`src/rtl/disp_share_arbiter_pkg.sv`:
```
// disp_pkg: shared types for the display-share arbiter.
// Holds the FSM state enum, digit count and hold-counter width.
package disp_pkg;

  localparam int DIGITS = 4;
  localparam int CNT_W  = 32;

  typedef enum logic [1:0] {
    IDLE,
    HOLD,
    OWN
  } arb_state_t;

endpackage

```
`src/rtl/disp_share_arbiter_rr_pick.sv`:
```
// rr_pick: combinational round-robin one-hot picker.
// Ports: req, last (previous owner) -> win (one-hot), win_idx.
module rr_pick
  import disp_pkg::*;
#(
  parameter int NREQ = 4,
  parameter int PW   = 2
) (
  input  logic [NREQ-1:0] req,
  input  logic [PW-1:0]   last,
  output logic [NREQ-1:0] win,
  output logic [PW-1:0]   win_idx
);

  logic [PW-1:0] j;

  // Walk from farthest to nearest so the
  // nearest requester after last wins.
  always_comb begin
    win     = '0;
    win_idx = '0;
    j       = '0;
    for (int k = NREQ; k >= 1; k--) begin
      j = PW'((int'(last) + k) % NREQ);
      if (req[j]) begin
        win     = '0;
        win[j]  = 1'b1;
        win_idx = j;
      end
    end
  end

endmodule

```
`src/rtl/disp_share_arbiter.sv`:
```
// disp_share_arbiter: round-robin owner of the 4-digit display.
// Ports: clk, reset, req, value_in, dp_mask_in -> gnt, hex3..hex0,
// dp_out, busy. Macro DISP_ARB_TIMEOUT_EN enables preemption.
module disp_share_arbiter
  import disp_pkg::*;
#(
  parameter int          NREQ       = 4,
  parameter int          MIN_HOLD   = 12000000,
  parameter int          MAX_HOLD   = 48000000,
  parameter logic [15:0] IDLE_VALUE = 16'h0000
) (
  input  logic                clk,
  input  logic                reset,
  input  logic [NREQ-1:0]     req,
  input  logic [16*NREQ-1:0]  value_in,
  input  logic [4*NREQ-1:0]   dp_mask_in,
  output logic [NREQ-1:0]     gnt,
  output logic [3:0]          hex3,
  output logic [3:0]          hex2,
  output logic [3:0]          hex1,
  output logic [3:0]          hex0,
  output logic [DIGITS-1:0]   dp_out,
  output logic                busy
);

  localparam int PW = (NREQ > 1) ? $clog2(NREQ) : 1;
  localparam logic [CNT_W-1:0] MIN_LAST = CNT_W'(MIN_HOLD - 1);
`ifdef DISP_ARB_TIMEOUT_EN
  localparam logic [CNT_W-1:0] SAT = CNT_W'(MAX_HOLD - 1);
`else
  localparam logic [CNT_W-1:0] SAT = MIN_LAST;
`endif

  if (NREQ < 2 || NREQ > 4 || MIN_HOLD < 1 ||
      MAX_HOLD <= MIN_HOLD) begin : g_bad_cfg
    $error("disp_share_arbiter: illegal parameters");
  end

  arb_state_t       state, state_d;
  logic [CNT_W-1:0] hold_cnt, cnt_d, cnt_inc;
  logic [NREQ-1:0]  gnt_d, win;
  logic [PW-1:0]    own_idx, idx_d, win_idx;
  logic [PW-1:0]    ptr, ptr_d;
  logic [15:0]      disp_q;
  logic [3:0]       dp_q;
  logic             preempt;
  logic [15:0]      vals [NREQ];
  logic [3:0]       dps  [NREQ];

  for (genvar i = 0; i < NREQ; i++) begin : g_unpack
    assign vals[i] = value_in[16*i +: 16];
    assign dps[i]  = dp_mask_in[4*i +: 4];
  end

  rr_pick #(
    .NREQ (NREQ),
    .PW   (PW)
  ) u_pick (
    .req     (req),
    .last    (ptr),
    .win     (win),
    .win_idx (win_idx)
  );

`ifdef DISP_ARB_TIMEOUT_EN
  // Only a waiting contender can take the display away.
  assign preempt = (hold_cnt == SAT) && |(req & ~gnt);
`else
  assign preempt = 1'b0;
`endif

  assign cnt_inc = (hold_cnt == SAT) ? hold_cnt
                                     : hold_cnt + CNT_W'(1);

  always_comb begin
    state_d = state;
    cnt_d   = hold_cnt;
    gnt_d   = gnt;
    idx_d   = own_idx;
    ptr_d   = ptr;
    unique case (state)
      IDLE: begin
        if (|req) begin
          gnt_d   = win;
          idx_d   = win_idx;
          cnt_d   = '0;
          state_d = HOLD;
        end
      end
      HOLD: begin
        cnt_d = cnt_inc;
        if (hold_cnt == MIN_LAST) state_d = OWN;
      end
      OWN: begin
        cnt_d = cnt_inc;
        if (!req[own_idx] || preempt) begin
          gnt_d   = '0;
          ptr_d   = own_idx;
          cnt_d   = '0;
          state_d = IDLE;
        end
      end
      default: state_d = IDLE;
    endcase
  end

  always_ff @(posedge clk or posedge reset) begin
    if (reset) begin
      state    <= IDLE;
      hold_cnt <= '0;
      gnt      <= '0;
      own_idx  <= '0;
      ptr      <= PW'(NREQ - 1);
    end else begin
      state    <= state_d;
      hold_cnt <= cnt_d;
      gnt      <= gnt_d;
      own_idx  <= idx_d;
      ptr      <= ptr_d;
    end
  end

  // Owner data is tracked live, one edge behind gnt.
  always_ff @(posedge clk or posedge reset) begin
    if (reset) begin
      disp_q <= IDLE_VALUE;
      dp_q   <= '0;
    end else if (|gnt) begin
      disp_q <= vals[own_idx];
      dp_q   <= dps[own_idx];
    end else begin
      disp_q <= IDLE_VALUE;
      dp_q   <= '0;
    end
  end

  assign hex3   = disp_q[15:12];
  assign hex2   = disp_q[11:8];
  assign hex1   = disp_q[7:4];
  assign hex0   = disp_q[3:0];
  assign dp_out = dp_q;
  assign busy   = |gnt;

endmodule

```
`config.mk`:
```
export PLATFORM = ihp-sg13g2
export DESIGN_NAME = disp_share_arbiter
export DESIGN_NICKNAME = d
export VERILOG_FILES = /design/src/rtl/disp_share_arbiter_pkg.sv /design/src/rtl/disp_share_arbiter_rr_pick.sv /design/src/rtl/disp_share_arbiter.sv
export SDC_FILE = /design/constraint.sdc
export NUM_CORES = 1
export LEC_CHECK = 0
export ABC_AREA = 1
export BUFFER_PORTS_ARGS = -buffer_cell sg13g2_buf_2
export CORE_MARGIN = 20
export CORE_UTILIZATION = 40
export CTS_BUF_LIST = sg13g2_buf_4 sg13g2_buf_8
export CTS_CLUSTER_SIZE = 6
export DETAILED_ROUTE_END_ITERATION = 10
export GPL_TIMING_DRIVEN = 0
export SYNTH_ARGS = -nofsm -noshare
export SYNTH_HDL_FRONTEND = slang
export SYNTH_HIERARCHICAL = 1
export SYNTH_SLANG_ARGS = --single-unit
```
`constraint.sdc`:
```
create_clock -name clk -period 2.81 [get_ports clk]
set_input_delay 0 -clock clk [delete_from_list [all_inputs] [get_ports clk]]
set_output_delay 0 -clock clk [all_outputs]
set_load 0.05 [all_outputs]
```
==> results by stage, run 1 <==
Worst hold path:
- The path class of the tightest hold or removal check is in2reg.
- The hold-critical path depth is 5.

Routing:
- The number of iterations in the first detailed-routing pass is 4.
- The number of nets with antenna violations after routing is 0.
- The average detailed-routed wire length per instance is 24.2 um.
- After the first detailed-routing iteration, the DRC count stood at 238.
- For this block, the routed nets add up to 18.2 mm of wire.
- The via count normalized by instance count is 5.80.
- The detailed-route DRC error count is 0.
- The final route contains 4,365 vias.

Synth:
- The share of the synthesized area in the top cell type is 43.6%.
- During synthesis, Yosys emitted a total of 4 warnings.
- The combinational family with the most area after synthesis is simple AND/OR/NAND/NOR gates.
- The xor-xnor portion of the synthesized cell area is about 1.0%.
- After synthesis, flip-flops and latches occupy 43.6% of the total area.
- The synthesized netlist cell count is 529.
- After synthesis, the mean cell area works out to 13.2 um^2.
- The cell area after synthesis is approximately 7000 um^2.
- The top cell type by total area after synthesis is sg13g2_dfrbpq_1.
- The synthesized netlist devotes 29.3% of its cell area to simple gates.
- The netlist uses 29 different library cells.
- In this run, synthesis produced a sequential element count of 62.
- Synthesis produced a netlist with a net count of 615.
- By area the synthesized netlist is led by sg13g2_dfrbpq_1, sg13g2_nand2_1, sg13g2_o21ai_1, sg13g2_a21oi_1, sg13g2_inv_1.
- The share of cell area taken by muxes after synthesis is 0%.
- The compound-gate portion of the synthesized area is around 16%.

Critical path:
- The buffers plus inverters on the worst setup path is 0.
- For the worst setup path, the data required time is 3.02 ns.
- The startpoint kind of the worst setup timing path is a flip-flop.
- The largest single stage delay on the critical path is between 0.2 and 0.3 ns.
- The critical path goes through nand2_2 -> nor3_2 -> nand4_1 -> nor3_2 -> nand4_1 -> nor3_2 -> nand4_1 -> nor3_2 -> nand4_1 -> nor3_2 -> nand2_1 -> nand2_1 -> nor2b_2.
- The type of element capturing the critical path is a flip-flop.
- The cell seen most often among critical-path stages is sg13g2_nor3_2.
- On the critical path, the stage with the largest delay is an instance of sg13g2_nand4_1.
- STA puts the critical path data arrival time at about 2.7 ns.
- The maximum fanout count along the critical path is 5.
- The critical path in this run is classified as reg2reg.
- On the critical path the largest part of the delay comes from simple AND/OR/NAND/NOR gates.
- The length in cells of the worst reg-to-reg path is 13.
- The critical path runs through a total of 13 cells.

Floorplan:
- The initial standard-cell utilization of the core is 41.2%.
- During I/O placement, the number of pins put on the boundary was 111.
- The chip width is 172 um.
- The area of the die is between 20,000 and 30,000 um^2.
- The standard-cell row count is 34.
- The height of the die is approximately 170 um.
- The tapcell count is 0.
- The core region is 16,900 um^2.

Placed design:
- The placer's final routability congestion estimate is 0.465.
- The half-perimeter wire length after placement is between 10 and 15 mm.
- The port buffer count is 110.

Timing:
- The final number of setup-violating endpoints is 0.
- The final critical delay including setup and external delays is 2.47 ns.
- The max-slew violation count was 0.
- Adding up every negative setup slack in the final design gives 0 ns.
- Across the routed clock network, the largest skew measured is 0.00724 ns.
- The measured slew at the worst slew-check pin is 0.279 ns.
- After layout, the worst path uses between 80 and 90% of the clock period.
- The max-fanout violation count is 1.
- The tightest hold margin is about 0.019 ns.
- Setup repair after global routing left no endpoint under its margin.
- The maximum achievable frequency is 405 MHz.
- Measured against its own limit, the worst slew margin works out to around nine tenths.
- The total count of hold-check failures in the final report is 0.

Run status:
- The final reports fail on fanout limit.
- The run finished, with violations left.

Pwr:
- IR analysis of the VDD net gives a maximum drop of 3020 uV.
- The ratio of total power to cell area is just over 200 nW/um^2.
- The static leakage power is 0.519 uW.
- The design draws a little under 2000 uW.

CTS:
- In this run, CTS created clock tree buffers numbering 17.
- The insertion delay of the later-clocked pin in the worst-skew pair is ~0.33 ns.
- The clock transition at the registers of the reported paths is 0.03 ns.
- The cell at the root of the clock tree is sg13g2_buf_4.
- The sink count of the clock tree is 62.
- In this run the deepest clock path goes through 2 buffers.
- The H-tree depth is 4.
- TritonCTS built the clock tree.

Finish:
- The share of post-route cells with drive strength above 1 is 19.9%.
- The area added between synthesis and finish is 37.8%.
- In the final design database the tool counted between 800 and 900 nets.
- The number of antenna diodes in the final layout is 0.

Global route:
- The global-route wire length before repair is 28.4 mm.
- The total routing usage reported by global routing is 8.51%.
- For this run the aggregate overflow at the end of global routing stands at 0.
- The via count of the first global-routing pass was 4,303.
- The number of antenna violations at the first check in global routing is 0.
- Entering global routing, the biggest net connects 17 pins.

Job:
- Max-cap violations in this run came to 0.
## power breakdown
| group | switching [uW] | internal [uW] | total [uW] |
|---|---|---|---|
| sequential | 0 | 1180 | 1180 |
| combinational | 47.3 | 79.9 | 127 |
| clock | 249 | 430 | 679 |
| total | 296 | 1690 | 1990 |
## cell families after synthesis
kind of cell / count (synthesis)
AOI/OAI and AO/OA: 121
DFF: 62
and+or+nand+nor: 237
buffers and inverters: 104
xor gates and xnor gates: 5
## flip-flops by register name, indices dropped and copies added (netlist names)
name	flops
hold_cnt	32
disp_q	16
dp_out	4
gnt	4
own_idx	2
ptr	2
state	2
## cell usage in the layout, fill, tap and decap left out
cell / synthesis / layout
sg13g2_nor3_1: 4 / 4
sg13g2_a221oi_1: 1 / 1
sg13g2_inv_1: 80 / 82
sg13g2_and2_1: 2 / 2
sg13g2_xnor2_1: 4 / 4
sg13g2_nand2b_2: 1 / 1
sg13g2_a21o_1: 2 / 2
sg13g2_buf_1: 19 / 52
sg13g2_a21oi_2: 1 / 1
sg13g2_nor3_2: 5 / 5
sg13g2_nor2b_2: 1 / 1
sg13g2_xor2_1: 1 / 1
sg13g2_nand2_1: 93 / 93
sg13g2_nand2b_1: 41 / 41
sg13g2_nor2b_1: 4 / 4
sg13g2_nand4_1: 6 / 6
sg13g2_inv_8: 1 / 1
sg13g2_inv_2: 2 / 2
sg13g2_nand3_1: 47 / 47
sg13g2_dlygate4sd3_1: 0 / 61
sg13g2_nor2_2: 6 / 6
sg13g2_a21oi_1: 52 / 52
sg13g2_o21ai_1: 62 / 62
sg13g2_buf_2: 0 / 110
sg13g2_buf_4: 0 / 1
sg13g2_a22oi_1: 3 / 3
sg13g2_dfrbpq_1: 62 / 62
sg13g2_or4_1: 1 / 1
sg13g2_buf_16: 2 / 2
sg13g2_nor2_1: 17 / 17
sg13g2_nor4_1: 5 / 5
sg13g2_nand2_2: 4 / 4
sg13g2_buf_8: 0 / 16
## synth_stat cells
cell,count
sg13g2_nor2_2,6
sg13g2_nor2b_1,4
sg13g2_nand3_1,47
sg13g2_nor4_1,5
sg13g2_or4_1,1
sg13g2_and2_1,2
sg13g2_inv_1,80
sg13g2_buf_16,2
sg13g2_nor3_2,5
sg13g2_nand4_1,6
sg13g2_nand2_1,93
sg13g2_nand2b_2,1
sg13g2_inv_8,1
sg13g2_o21ai_1,62
sg13g2_nor2_1,17
sg13g2_nor2b_2,1
sg13g2_dfrbpq_1,62
sg13g2_a22oi_1,3
sg13g2_a221oi_1,1
sg13g2_nand2b_1,41
sg13g2_inv_2,2
sg13g2_nand2_2,4
sg13g2_a21oi_2,1
sg13g2_a21oi_1,52
sg13g2_xor2_1,1
sg13g2_a21o_1,2
sg13g2_buf_1,19
sg13g2_xnor2_1,4
sg13g2_nor3_1,4
## path summary, 6_finish.rpt
check | from | end | slack [ns]
max in group asynchronous | reset | state[0] | 1.99
min | req[0] | gnt[0] | 0.02
max reg2reg | hold_cnt[0] | hold_cnt[31] | 0.34
min reg2reg | hold_cnt[30] | hold_cnt[30] | 0.29
min in group asynchronous | reset | hold_cnt[24] | 0.25
max | hold_cnt[0] | hold_cnt[31] | 0.34
## routing by layer
layer / share of wire [%] / GRT usage [%] / up-vias / wire (um)
Metal4: 4.9 / 0.218 / 0 / 885
Metal3: 40 / 11.9 / 155 / 7350
Metal1: - / - / 2220 / -
Metal2: 55 / 23.3 / 1990 / 9930
Metal5: 0 / 0 / - / 0
## through the flow
step / utilization, % / cells / instance area [um^2] / setup WS [ns]
floorplan: - / 529 / 6970 / 0.850
global placement: 47.1 / 639 / 7970 / 0.484
detailed placement: 48.5 / 672 / 8200 / 0.394
CTS: 56.8 / 752 / 9600 / 0.340
global route: 56.8 / 752 / 9600 / 0.0798
finish: 56.8 / 752 / 9600 / 0.339
## final cells by class
cell class | count | area, um^2
multi-input combinational | 363 | 3230
clock inverter | 2 | 10.9
timing repair buffer | 204 | 2230
fill | 963 | 7300
inverter | 83 | 468
sequential | 62 | 3040
buffer | 21 | 229
clock buffer | 17 | 392
## tightest hold or removal path: stages
cell            delay [ns]
sg13g2_buf_2          0.10
sg13g2_nand2_1        0.07
sg13g2_nand2_1        0.06
sg13g2_inv_1          0.04
sg13g2_o21ai_1        0.05
## what timing repair did
item | 4_1_cts | 5_1_grt
hold endpoints to repair | 21 | 0
gates resized for setup | 0 | 0
setup endpoints to repair | 0 | 0
setup buffers | 0 | 0
hold buffers | 61 | 0
Power figures use the tool's default switching activity.
==> inputs of run 2 (changes only) <==
--- a/config.mk
+++ b/config.mk
@@ -7,13 +7,13 @@
 export LEC_CHECK = 0
 export ABC_AREA = 1
 export BUFFER_PORTS_ARGS = -buffer_cell sg13g2_buf_2
+export CAP_MARGIN = 10
 export CORE_MARGIN = 20
-export CORE_UTILIZATION = 40
+export CORE_UTILIZATION = 33
 export CTS_BUF_LIST = sg13g2_buf_4 sg13g2_buf_8
 export CTS_CLUSTER_SIZE = 6
 export DETAILED_ROUTE_END_ITERATION = 10
 export GPL_TIMING_DRIVEN = 0
 export SYNTH_ARGS = -nofsm -noshare
 export SYNTH_HDL_FRONTEND = slang
-export SYNTH_HIERARCHICAL = 1
 export SYNTH_SLANG_ARGS = --single-unit
==> run 2 against run 1 <==
The flow still finishes with violations (fanout limit); critical path type unchanged; clock-buffer cell count is the same; routed wire length is 5.7% lower; largest power group unchanged; core utilization down 14 points.
==> results by stage, run 2 <==
Run status:
- The run finished, with violations left.
- The final reports fail on fanout limit.

Timing:
- The final critical delay including setup and external delays is 2.37 ns (-0.101 ns).
- The total negative slack for setup checks was 0 ns (unchanged).
- The clock skew after layout came to 0.00312 ns (-0.00411 ns).
- The tightest hold margin is 0.0101 ns (-0.00889 ns).
- The final number of setup-violating endpoints is 0 (unchanged).
- The max-slew violation count is 0 (unchanged).
- The measured slew at the worst slew-check pin is 0.418 ns (+0.139 ns).
- The max-fanout violation count is 1 (unchanged).
- The portion of the clock cycle consumed by the worst path in the final layout was 84.4% (-3.6 points).
- The normalized max-slew margin was 83.3% (-5.5 points).
- The total count of hold-check failures in the final report is 0 (unchanged).
- The maximum achievable frequency is 422 MHz (+4.3%).
- Setup repair after global routing left no endpoint under its margin.

Worst hold path:
- The startpoint of the lowest-slack hold path is value_in[53].
- The hold-critical path depth came to 3 (-2).
- The endpoint with the worst hold slack is disp_q[5].
- In this run the worst hold path is classified as in2reg.

CTS:
- The H-tree depth is 4 (unchanged).
- The clock transition at the registers of the reported paths came to 0.03 ns (about the same).
- The number of buffers between clock root and the deepest sink is 2 (unchanged).
- The number of CTS-inserted buffers was 17 (unchanged).
- The insertion delay of the later-clocked pin in the worst-skew pair is 0.22 ns (-0.11 ns).
- TritonCTS built the clock tree.
- The number of gates given a new drive strength after cts is 0 (unchanged).
- The sink count of the clock tree is 62 (unchanged).
- The cell at the root of the clock tree is sg13g2_buf_8.

Floorplan:
- The chip width was 183 um (+6.3%).
- The area of the die came to 33,400 um^2 (+13%).
- The standard-cell row count came to 37 (+8.8%).
- The number of top-level design ports is 111 (unchanged).
- The core area is 19,900 um^2 (+18%).
- The height of the die is 183 um (+6.3%).
- The initial standard-cell utilization of the core is 33.7% (-7.5 points).
- The tapcell count came to 0 (unchanged).

Synth:
- Among all flip-flop cells after synthesis, the most frequent one is sg13g2_dfrbpq_1.
- In the synthesized netlist, the cells that appear most often are sg13g2_inv_1, sg13g2_o21ai_1, sg13g2_dfrbpq_1, sg13g2_a21oi_1, sg13g2_nand2_1.
- The synthesized area per cell is 13.3 um^2 (+0.92%).
- The top cell type by total area after synthesis is sg13g2_dfrbpq_1.
- In the post-synthesis netlist, the biggest area contributors are sg13g2_dfrbpq_1, sg13g2_o21ai_1, sg13g2_a21oi_1, sg13g2_inv_1, sg13g2_nand2b_1.
- The unique cell type count in the Yosys netlist is 22 (-24%).
- The cell area after synthesis is 6730 um^2 (-3.5%).
- The net count after synthesis was 592 (-3.7%).
- The share of the synthesized area in the top cell type came to 45.2% (+1.6 points).
- The synthesized netlist cell count is 506 (-4.3%).
- The post-synthesis sequential area ratio is 45.2% (+1.6 points).
- The number of flip-flops and latches in the synthesized netlist is 62 (unchanged).
- The number of warnings reported in the yosys synthesis log is 1 (-3).
- The most common cell in the synthesized netlist is sg13g2_inv_1.

Finish:
- The share of the core filled with cells in the final layout is 42.6% (-14 points).
- The post-layout instance area is 8480 um^2 (-12%).
- From synthesis to final layout, the design area changed by 26.1%.
- The count of filler cells inserted in the layout was 1,295 (+34%).
- The share of post-route cells with drive strength above 1 came to 20.5% (+0.56 points).
- The number of diodes added for antenna fixing is 0 (unchanged).
- The register with the most flip-flops in the final layout is hold_cnt.
- The largest registers in the layout are hold_cnt: 32 flops, disp_q: 16 flops.
- The number of nets in the finished design came to 759 (-9.4%).
- The top cell types in the final layout, fill and taps aside, are sg13g2_buf_2, sg13g2_inv_1, sg13g2_o21ai_1.
- The number of flip-flops in the largest register was 32 (unchanged).
- The most common cell after layout, fill and taps aside is sg13g2_buf_2.

Critical path:
- The largest stage delay on the critical path was 0.27 ns (about the same).
- The worst register-to-register path begins at hold_cnt[0].
- The maximum fanout count along the critical path was 4 (-1).
- The cell seen most often among critical-path stages is sg13g2_nor3_2.
- The length in cells of the worst reg-to-reg path was 13 (unchanged).
- Grouping stages by cell kind, the critical path spends the most delay in simple AND/OR/NAND/NOR gates.
- The type of element capturing the critical path is a flip-flop.
- The worst setup path is launched from a flip-flop.
- The register-to-register path setup slack was 0.44 ns (+0.10 ns).
- The signal on the critical path passes through nand2_2 -> nor3_2 -> nand4_1 -> nor3_2 -> nand4_1 -> nor3_2 -> nand4_1 -> nor3_2 -> nand4_1 -> nor3_2 -> nand2_2 -> nand2_2 -> nor2b_2.
- The worst setup path is of the reg2reg kind.
- The critical path required time is 2.91 ns (-0.11 ns).
- The slowest stage of the critical path belongs to the cell sg13g2_nand4_1.
- The buffers plus inverters on the worst setup path is 0 (unchanged).
- The critical path arrival was 2.47 ns (-0.21 ns).
- In this run the critical register-to-register path is captured at hold_cnt[31].

Global route:
- The pin count of the biggest net entering global routing is 17 (unchanged).
- The number of antenna violations at the first check in global routing was 0 (unchanged).
- The overflow left after global routing is 0 (unchanged).
- The total routing usage reported by global routing is 7.07% (-1.4 points).
- The global-route wire length before repair is 26.9 mm (-5.0%).
- The via count of the first global-routing pass came to 4,057 (-5.7%).

Routing:
- The vias after detailed routing is 3,972 (-9.0%).
- The total routed wirelength is 17.1 mm (-5.7%).
- The average detailed-routed wire length per instance is 25.4 um (+5.4%).
- The via count normalized by instance count came to 5.90 (+1.7%).
- The number of iterations in the first detailed-routing pass is 4 (unchanged).
- The number of DRC markers after the initial detailed-route iteration came to 162 (-32%).
- The number of nets with antenna violations after routing was 0 (unchanged).
- The detailed-route DRC error count is 0 (unchanged).

Placed design:
- The placer's final routability congestion estimate is 0.614 (+32%).
- The placed standard-cell area is 7940 um^2 (-3.2%).
- The port buffer count is 110 (unchanged).
- The half-perimeter wire length after placement is 14.0 mm (+2.8%).

Pwr:
- The ratio of total power to cell area was 321 nW/um^2 (+55%).
- The static leakage power was 0.750 uW (+45%).
- The maximum vdd ir drop came to 6820 uV (+130%).
- The power after layout is 2720 uW (+37%).

Job:
- The max capacitance violation total is 0 (unchanged).
-- run 2: cell count changes in the layout (fill, tap and decap cells not counted), moves of 7 or more --
cell                  delta
sg13g2_dlygate4sd3_1    -53
sg13g2_o21ai_1           +9
sg13g2_nand3_1          -10
sg13g2_a21oi_1           +7
sg13g2_nor2_1           +16
sg13g2_nand2_1          -44
-- run 2: worst max path at each step --
stage	cells after the start	startpoint	endpoint	slack (ns)
2_1_floorplan	13	hold_cnt[0]	hold_cnt[31]	0.88
3_3_place_gp	13	hold_cnt[0]	hold_cnt[31]	0.55
3_5_place_dp	13	hold_cnt[0]	hold_cnt[31]	0.49
4_1_cts	13	hold_cnt[0]	hold_cnt[31]	0.48
5_1_grt	13	hold_cnt[0]	hold_cnt[31]	0.24
6_report	13	hold_cnt[0]	hold_cnt[31]	0.44
-- run 2: per-stage QoR --
step           worst slack, ns  cells
2_1_floorplan            0.878    506
3_3_place_gp             0.551    616
3_5_place_dp             0.489    646
4_1_cts                  0.478    673
5_1_grt                  0.238    673
6_report                 0.440    673
-- run 2: cells by family (layout without fill, tap and decap cells) --
group,count (synthesis),in the layout,share of synthesized area (%)
AO/OA/AOI/OAI,140,140,19.3
XOR/XNOR,7,7,1.51
buffers and inverters,104,271,9.12
flip-flops,62,62,45.2
AND/OR/NAND/NOR,193,193,25.0
-- run 2: routing by layer --
metal,routed length (um),track usage (%)
Metal5,0,0
Metal4,484,0
Metal3,7380,10.7
Metal2,9250,18.5
-- run 2: area by class of cell --
| type | count | area [um^2] | share of cell area (%) |
|---|---|---|---|
| inverters | 82 | 446 | 5.26 |
| flip-flops and latches | 62 | 3040 | 35.8 |
| repair buffers | 148 | 1350 | 15.9 |
| clock buffers | 17 | 401 | 4.73 |
| clock inverters | 2 | 10.9 | 0.128 |
| multi-input cells | 340 | 3080 | 36.2 |
| plain buffers | 22 | 167 | 1.97 |
-- run 2: power breakdown --
| group | internal (uW) | total [uW] | switching [uW] |
|---|---|---|---|
| Combinational | 213 | 627 | 413 |
| Clock | 441 | 686 | 245 |
| Sequential | 1370 | 1410 | 38.2 |
-- run 2: worst register-to-register path, delay by kind of cell (launching register included) --
family | cells | stage delay, ns
flops | 1 | 0.22
simple gates | 13 | 2.04
-- run 2: repair_timing --
action,CTS,global route
setup buffers,0,0
hold endpoints to repair,8,0
hold buffers,8,0
==> inputs of run 3 (changes only) <==
==> constraint.sdc (replaced) <==
create_clock -name clk -period 2.2 [get_ports clk]
set_input_delay 0 -clock clk [delete_from_list [all_inputs] [get_ports clk]]
set_output_delay 0 -clock clk [all_outputs]
set_load 0.05 [all_outputs]
==> run 3 against run 2 <==
The run still ends with fanout limit unresolved; sequential power rose by 28%; largest cell class unchanged; routed wire length rose by 3.6%; fmax rose by 11%; cell count rose by 4.2%; register-to-register slack got worse by 0.38 ns.
==> results by stage, run 3 (synthesis gave the netlist of run 2 again) <==
Floorplan:
- The number of top-level design ports was 111 (unchanged).
- The tapcell count came to 0 (unchanged).
- The initial standard-cell utilization of the core was 33.7% (unchanged).
- The chip width is 183 um (unchanged).
- The area of the die is 33,400 um^2 (unchanged).
- The height of the die came to 183 um (unchanged).
- The core area is 19,900 um^2 (unchanged).
- The standard-cell row count is 37 (unchanged).

Finish:
- The top cell types in the final layout, fill and taps aside, are sg13g2_buf_2, sg13g2_inv_1, sg13g2_buf_1.
- The number of diodes added for antenna fixing is 0 (unchanged).
- The share of post-route cells with drive strength above 1 is 21.7% (+1.2 points).
- The number of flip-flops in the largest register is 32 (unchanged).
- The most common cell after layout, fill and taps aside is sg13g2_buf_2.
- The area of the multi-input gates is 3100 um^2 (+0.94%).
- The largest registers in the layout are hold_cnt: 32 flops, disp_q: 16 flops.
- The count of filler cells inserted in the layout is 1,289 (-0.46%).
- The area growth from synthesis to layout is 29.8%.
- More flip-flops sit in one register than any other, and that register is hold_cnt.
- The sequential cell area is 3040 um^2 (+0.18%).
- The share of the core filled with cells in the final layout is 43.8% (+1.2 points).
- The number of nets in the finished design is 787 (+3.7%).

CTS:
- The clock transition at the registers of the reported paths is 0.03 ns (about the same).
- The CTS tree is done.
- The number of buffers between clock root and the deepest sink was 2 (unchanged).
- The H-tree depth was 4 (unchanged).
- The cell at the root of the clock tree is sg13g2_buf_8.
- The insertion delay of the later-clocked pin in the worst-skew pair is 0.22 ns (about the same).
- The sink count of the clock tree is 62 (unchanged).
- The number of CTS-inserted buffers was 17 (unchanged).

Global route:
- The global-route wire length before repair is 27.2 mm (+0.80%).
- The via count of the first global-routing pass was 4,079 (+0.54%).
- The overflow left after global routing is 0 (unchanged).
- The number of antenna violations at the first check in global routing was 0 (unchanged).
- The pin count of the biggest net entering global routing is 17 (unchanged).
- The total routing usage reported by global routing was 7.12% (+0.053 points).

Pwr:
- The maximum vdd ir drop was 8660 uV (+27%).
- The static leakage power is 0.737 uW (-1.8%).
- The power after layout is 3500 uW (+28%).
- The ratio of total power to cell area is 401 nW/um^2 (+25%).

Run status:
- The checks that failed: fanout limit.
- The flow ran to the end, but the final reports show violations.

Timing:
- The measured slew at the worst slew-check pin is 0.423 ns (+0.00546 ns).
- The normalized max-slew margin is 83.1% (-0.22 points).
- The portion of the clock cycle consumed by the worst path in the final layout is 97.2% (+13 points).
- The max-fanout violation count is 1 (unchanged).
- The final critical delay including setup and external delays was 2.14 ns (-0.232 ns).
- The final number of setup-violating endpoints is 0 (unchanged).
- The maximum achievable frequency is 468 MHz (+11%).
- Setup repair after global routing could not meet its margin everywhere.
- The total count of hold-check failures in the final report came to 0 (unchanged).
- The clock skew after layout is 0.00338 ns (+0.000258 ns).
- The max-slew violation count is 0 (unchanged).

Placed design:
- The placer's final routability congestion estimate was 0.614 (unchanged).
- The port buffer count is 110 (unchanged).
- The half-perimeter wire length after placement is 14.0 mm (unchanged).

Critical path:
- The register-to-register path setup slack is 0.06 ns (-0.38 ns).
- The cell type group with the largest total delay on the critical path is buffers and inverters.
- The startpoint kind of the worst setup timing path is a flip-flop.
- The critical path arrival came to 2.22 ns (-0.25 ns).
- The worst flop-to-flop path startpoint is hold_cnt[1].
- The slowest stage of the critical path belongs to the cell sg13g2_dfrbpq_2.
- The signal on the critical path passes through nand2_2 -> nor3_2 -> nand4_1 -> buf_2 -> nor3_2 -> nand4_1 -> buf_1 -> buf_1 -> buf_1 -> buf_1 -> buf_1 -> buf_1 -> buf_1 -> buf_1 -> buf_1 -> buf_1 -> buf_1 -> buf_1 -> o21ai_1 -> nand3_1 -> o21ai_1.
- The maximum fanout count along the critical path is 4 (unchanged).
- The origin of the worst setup path is hold_cnt[1].
- The length in cells of the worst reg-to-reg path is 21 (+8).
- The critical path required time is 2.28 ns (-0.63 ns).
- In this run the critical register-to-register path is captured at hold_cnt[14].
- The type of element capturing the critical path is a flip-flop.
- The buffers plus inverters on the worst setup path is 13 (+13).
- In this design, the critical path's most frequently occurring cell is sg13g2_buf_1.
- The capturing element of the worst setup path is hold_cnt[14].
- The largest stage delay on the critical path is 0.20 ns (-0.07 ns).
- By startpoint and endpoint, the worst setup path is classified as reg2reg.
- The number of logic stages on the critical path including buffering is 21 (+8).

Routing:
- The average detailed-routed wire length per instance is 25.3 um (-0.52%).
- The detailed-route DRC error count came to 0 (unchanged).
- The number of iterations in the first detailed-routing pass is 4 (unchanged).
- The via count normalized by instance count is 5.86 (-0.71%).
- The number of nets with antenna violations after routing is 0 (unchanged).
- The wire length on Metal4 is 523 um (+8.1%).
- The Metal3 wire length is 7.47 mm (+1.1%).
- The vias after detailed routing is 4,108 (+3.4%).
- The total routed wirelength is 17.7 mm (+3.6%).
- The number of DRC markers after the initial detailed-route iteration was 194 (+20%).
- The total routed wire length on the Metal2 layer is 9.74 mm (+5.3%).

Job:
- The max capacitance violation total is 0 (unchanged).

Worst hold path:
- The min-delay analysis places its worst path in the category in2reg.
==> run 3: report_power, final <==
part           internal, uW  switching (uW)
clock                   563             312
sequential             1760            48.5
combinational           281             533
total                  2600             894
==> run 3: through the flow <==
step | setup WS, ns | cells | hold WS [ns] | TNS [ns] | area (um^2)
3_3_place_gp | -0.0591 | 616 | 0.222 | -0.0993 | 7720
6_report | 0.0619 | 701 | 0.0104 | 0 | 8730
2_1_floorplan | 0.268 | 506 | 0.105 | 0 | 6730
5_1_grt | -0.0950 | 701 | 0.00782 | -0.436 | 8730
4_1_cts | 0.0659 | 678 | 0.000108 | 0 | 8520
3_5_place_dp | -0.121 | 646 | 0.228 | -0.344 | 7940
==> run 3: layout make-up <==
cell class	instances	share of cell area, %
plain buffers	22	1.91
flip-flops and latches	62	34.9
clock inverters	2	0.125
repair buffers	176	17.8
clock buffers	17	4.59
inverters	82	5.14
multi-input cells	340	35.6
==> run 3: routing by layer <==
layer | part of all wire [%] | GRT usage, % | up-vias
Metal5 | 0.045 | 0 | -
Metal4 | 2.9 | 0 | 4
Metal3 | 42 | 10.8 | 120
Metal2 | 55 | 18.7 | 1877
Metal1 | - | - | 2107
==> run 3: worst min path at each step <==
| stage | from | to | slack (ns) | cells after the start |
|---|---|---|---|---|
| after floorplan | req[3] | gnt[3] | 0.11 | 2 |
| after detailed placement | value_in[63] | disp_q[15] | 0.23 | 3 |
| final | value_in[53] | disp_q[5] | 0.01 | 3 |
| after global placement | value_in[58] | disp_q[10] | 0.22 | 3 |
| after CTS | value_in[53] | disp_q[5] | 0.0001 | 3 |
| after global routing | value_in[59] | disp_q[11] | 0.008 | 3 |
==> run 3: worst register-to-register path: stages (launching register included) <==
cell	delay (ns)
sg13g2_dfrbpq_2	0.20
sg13g2_nand2_2	0.06
sg13g2_nor3_2	0.14
sg13g2_nand4_1	0.11
sg13g2_buf_2	0.11
sg13g2_nor3_2	0.08
sg13g2_nand4_1	0.20
sg13g2_buf_1	0.12
sg13g2_buf_1	0.06
sg13g2_buf_1	0.06
sg13g2_buf_1	0.07
sg13g2_buf_1	0.07
sg13g2_buf_1	0.07
sg13g2_buf_1	0.07
sg13g2_buf_1	0.07
sg13g2_buf_1	0.07
sg13g2_buf_1	0.07
sg13g2_buf_1	0.07
sg13g2_buf_1	0.07
sg13g2_o21ai_1	0.08
sg13g2_nand3_1	0.09
sg13g2_o21ai_1	0.06
==> run 3: timing repair <==
| item | in CTS | in global routing |
|---|---|---|
| setup endpoints to repair | 7 | 8 |
| hold buffers | 8 | 0 |
| setup buffers | 5 | 23 |
| endpoints found under the hold margin | 8 | 0 |
| resized for setup | 0 | 12 |
| pin swaps | 3 | 12 |
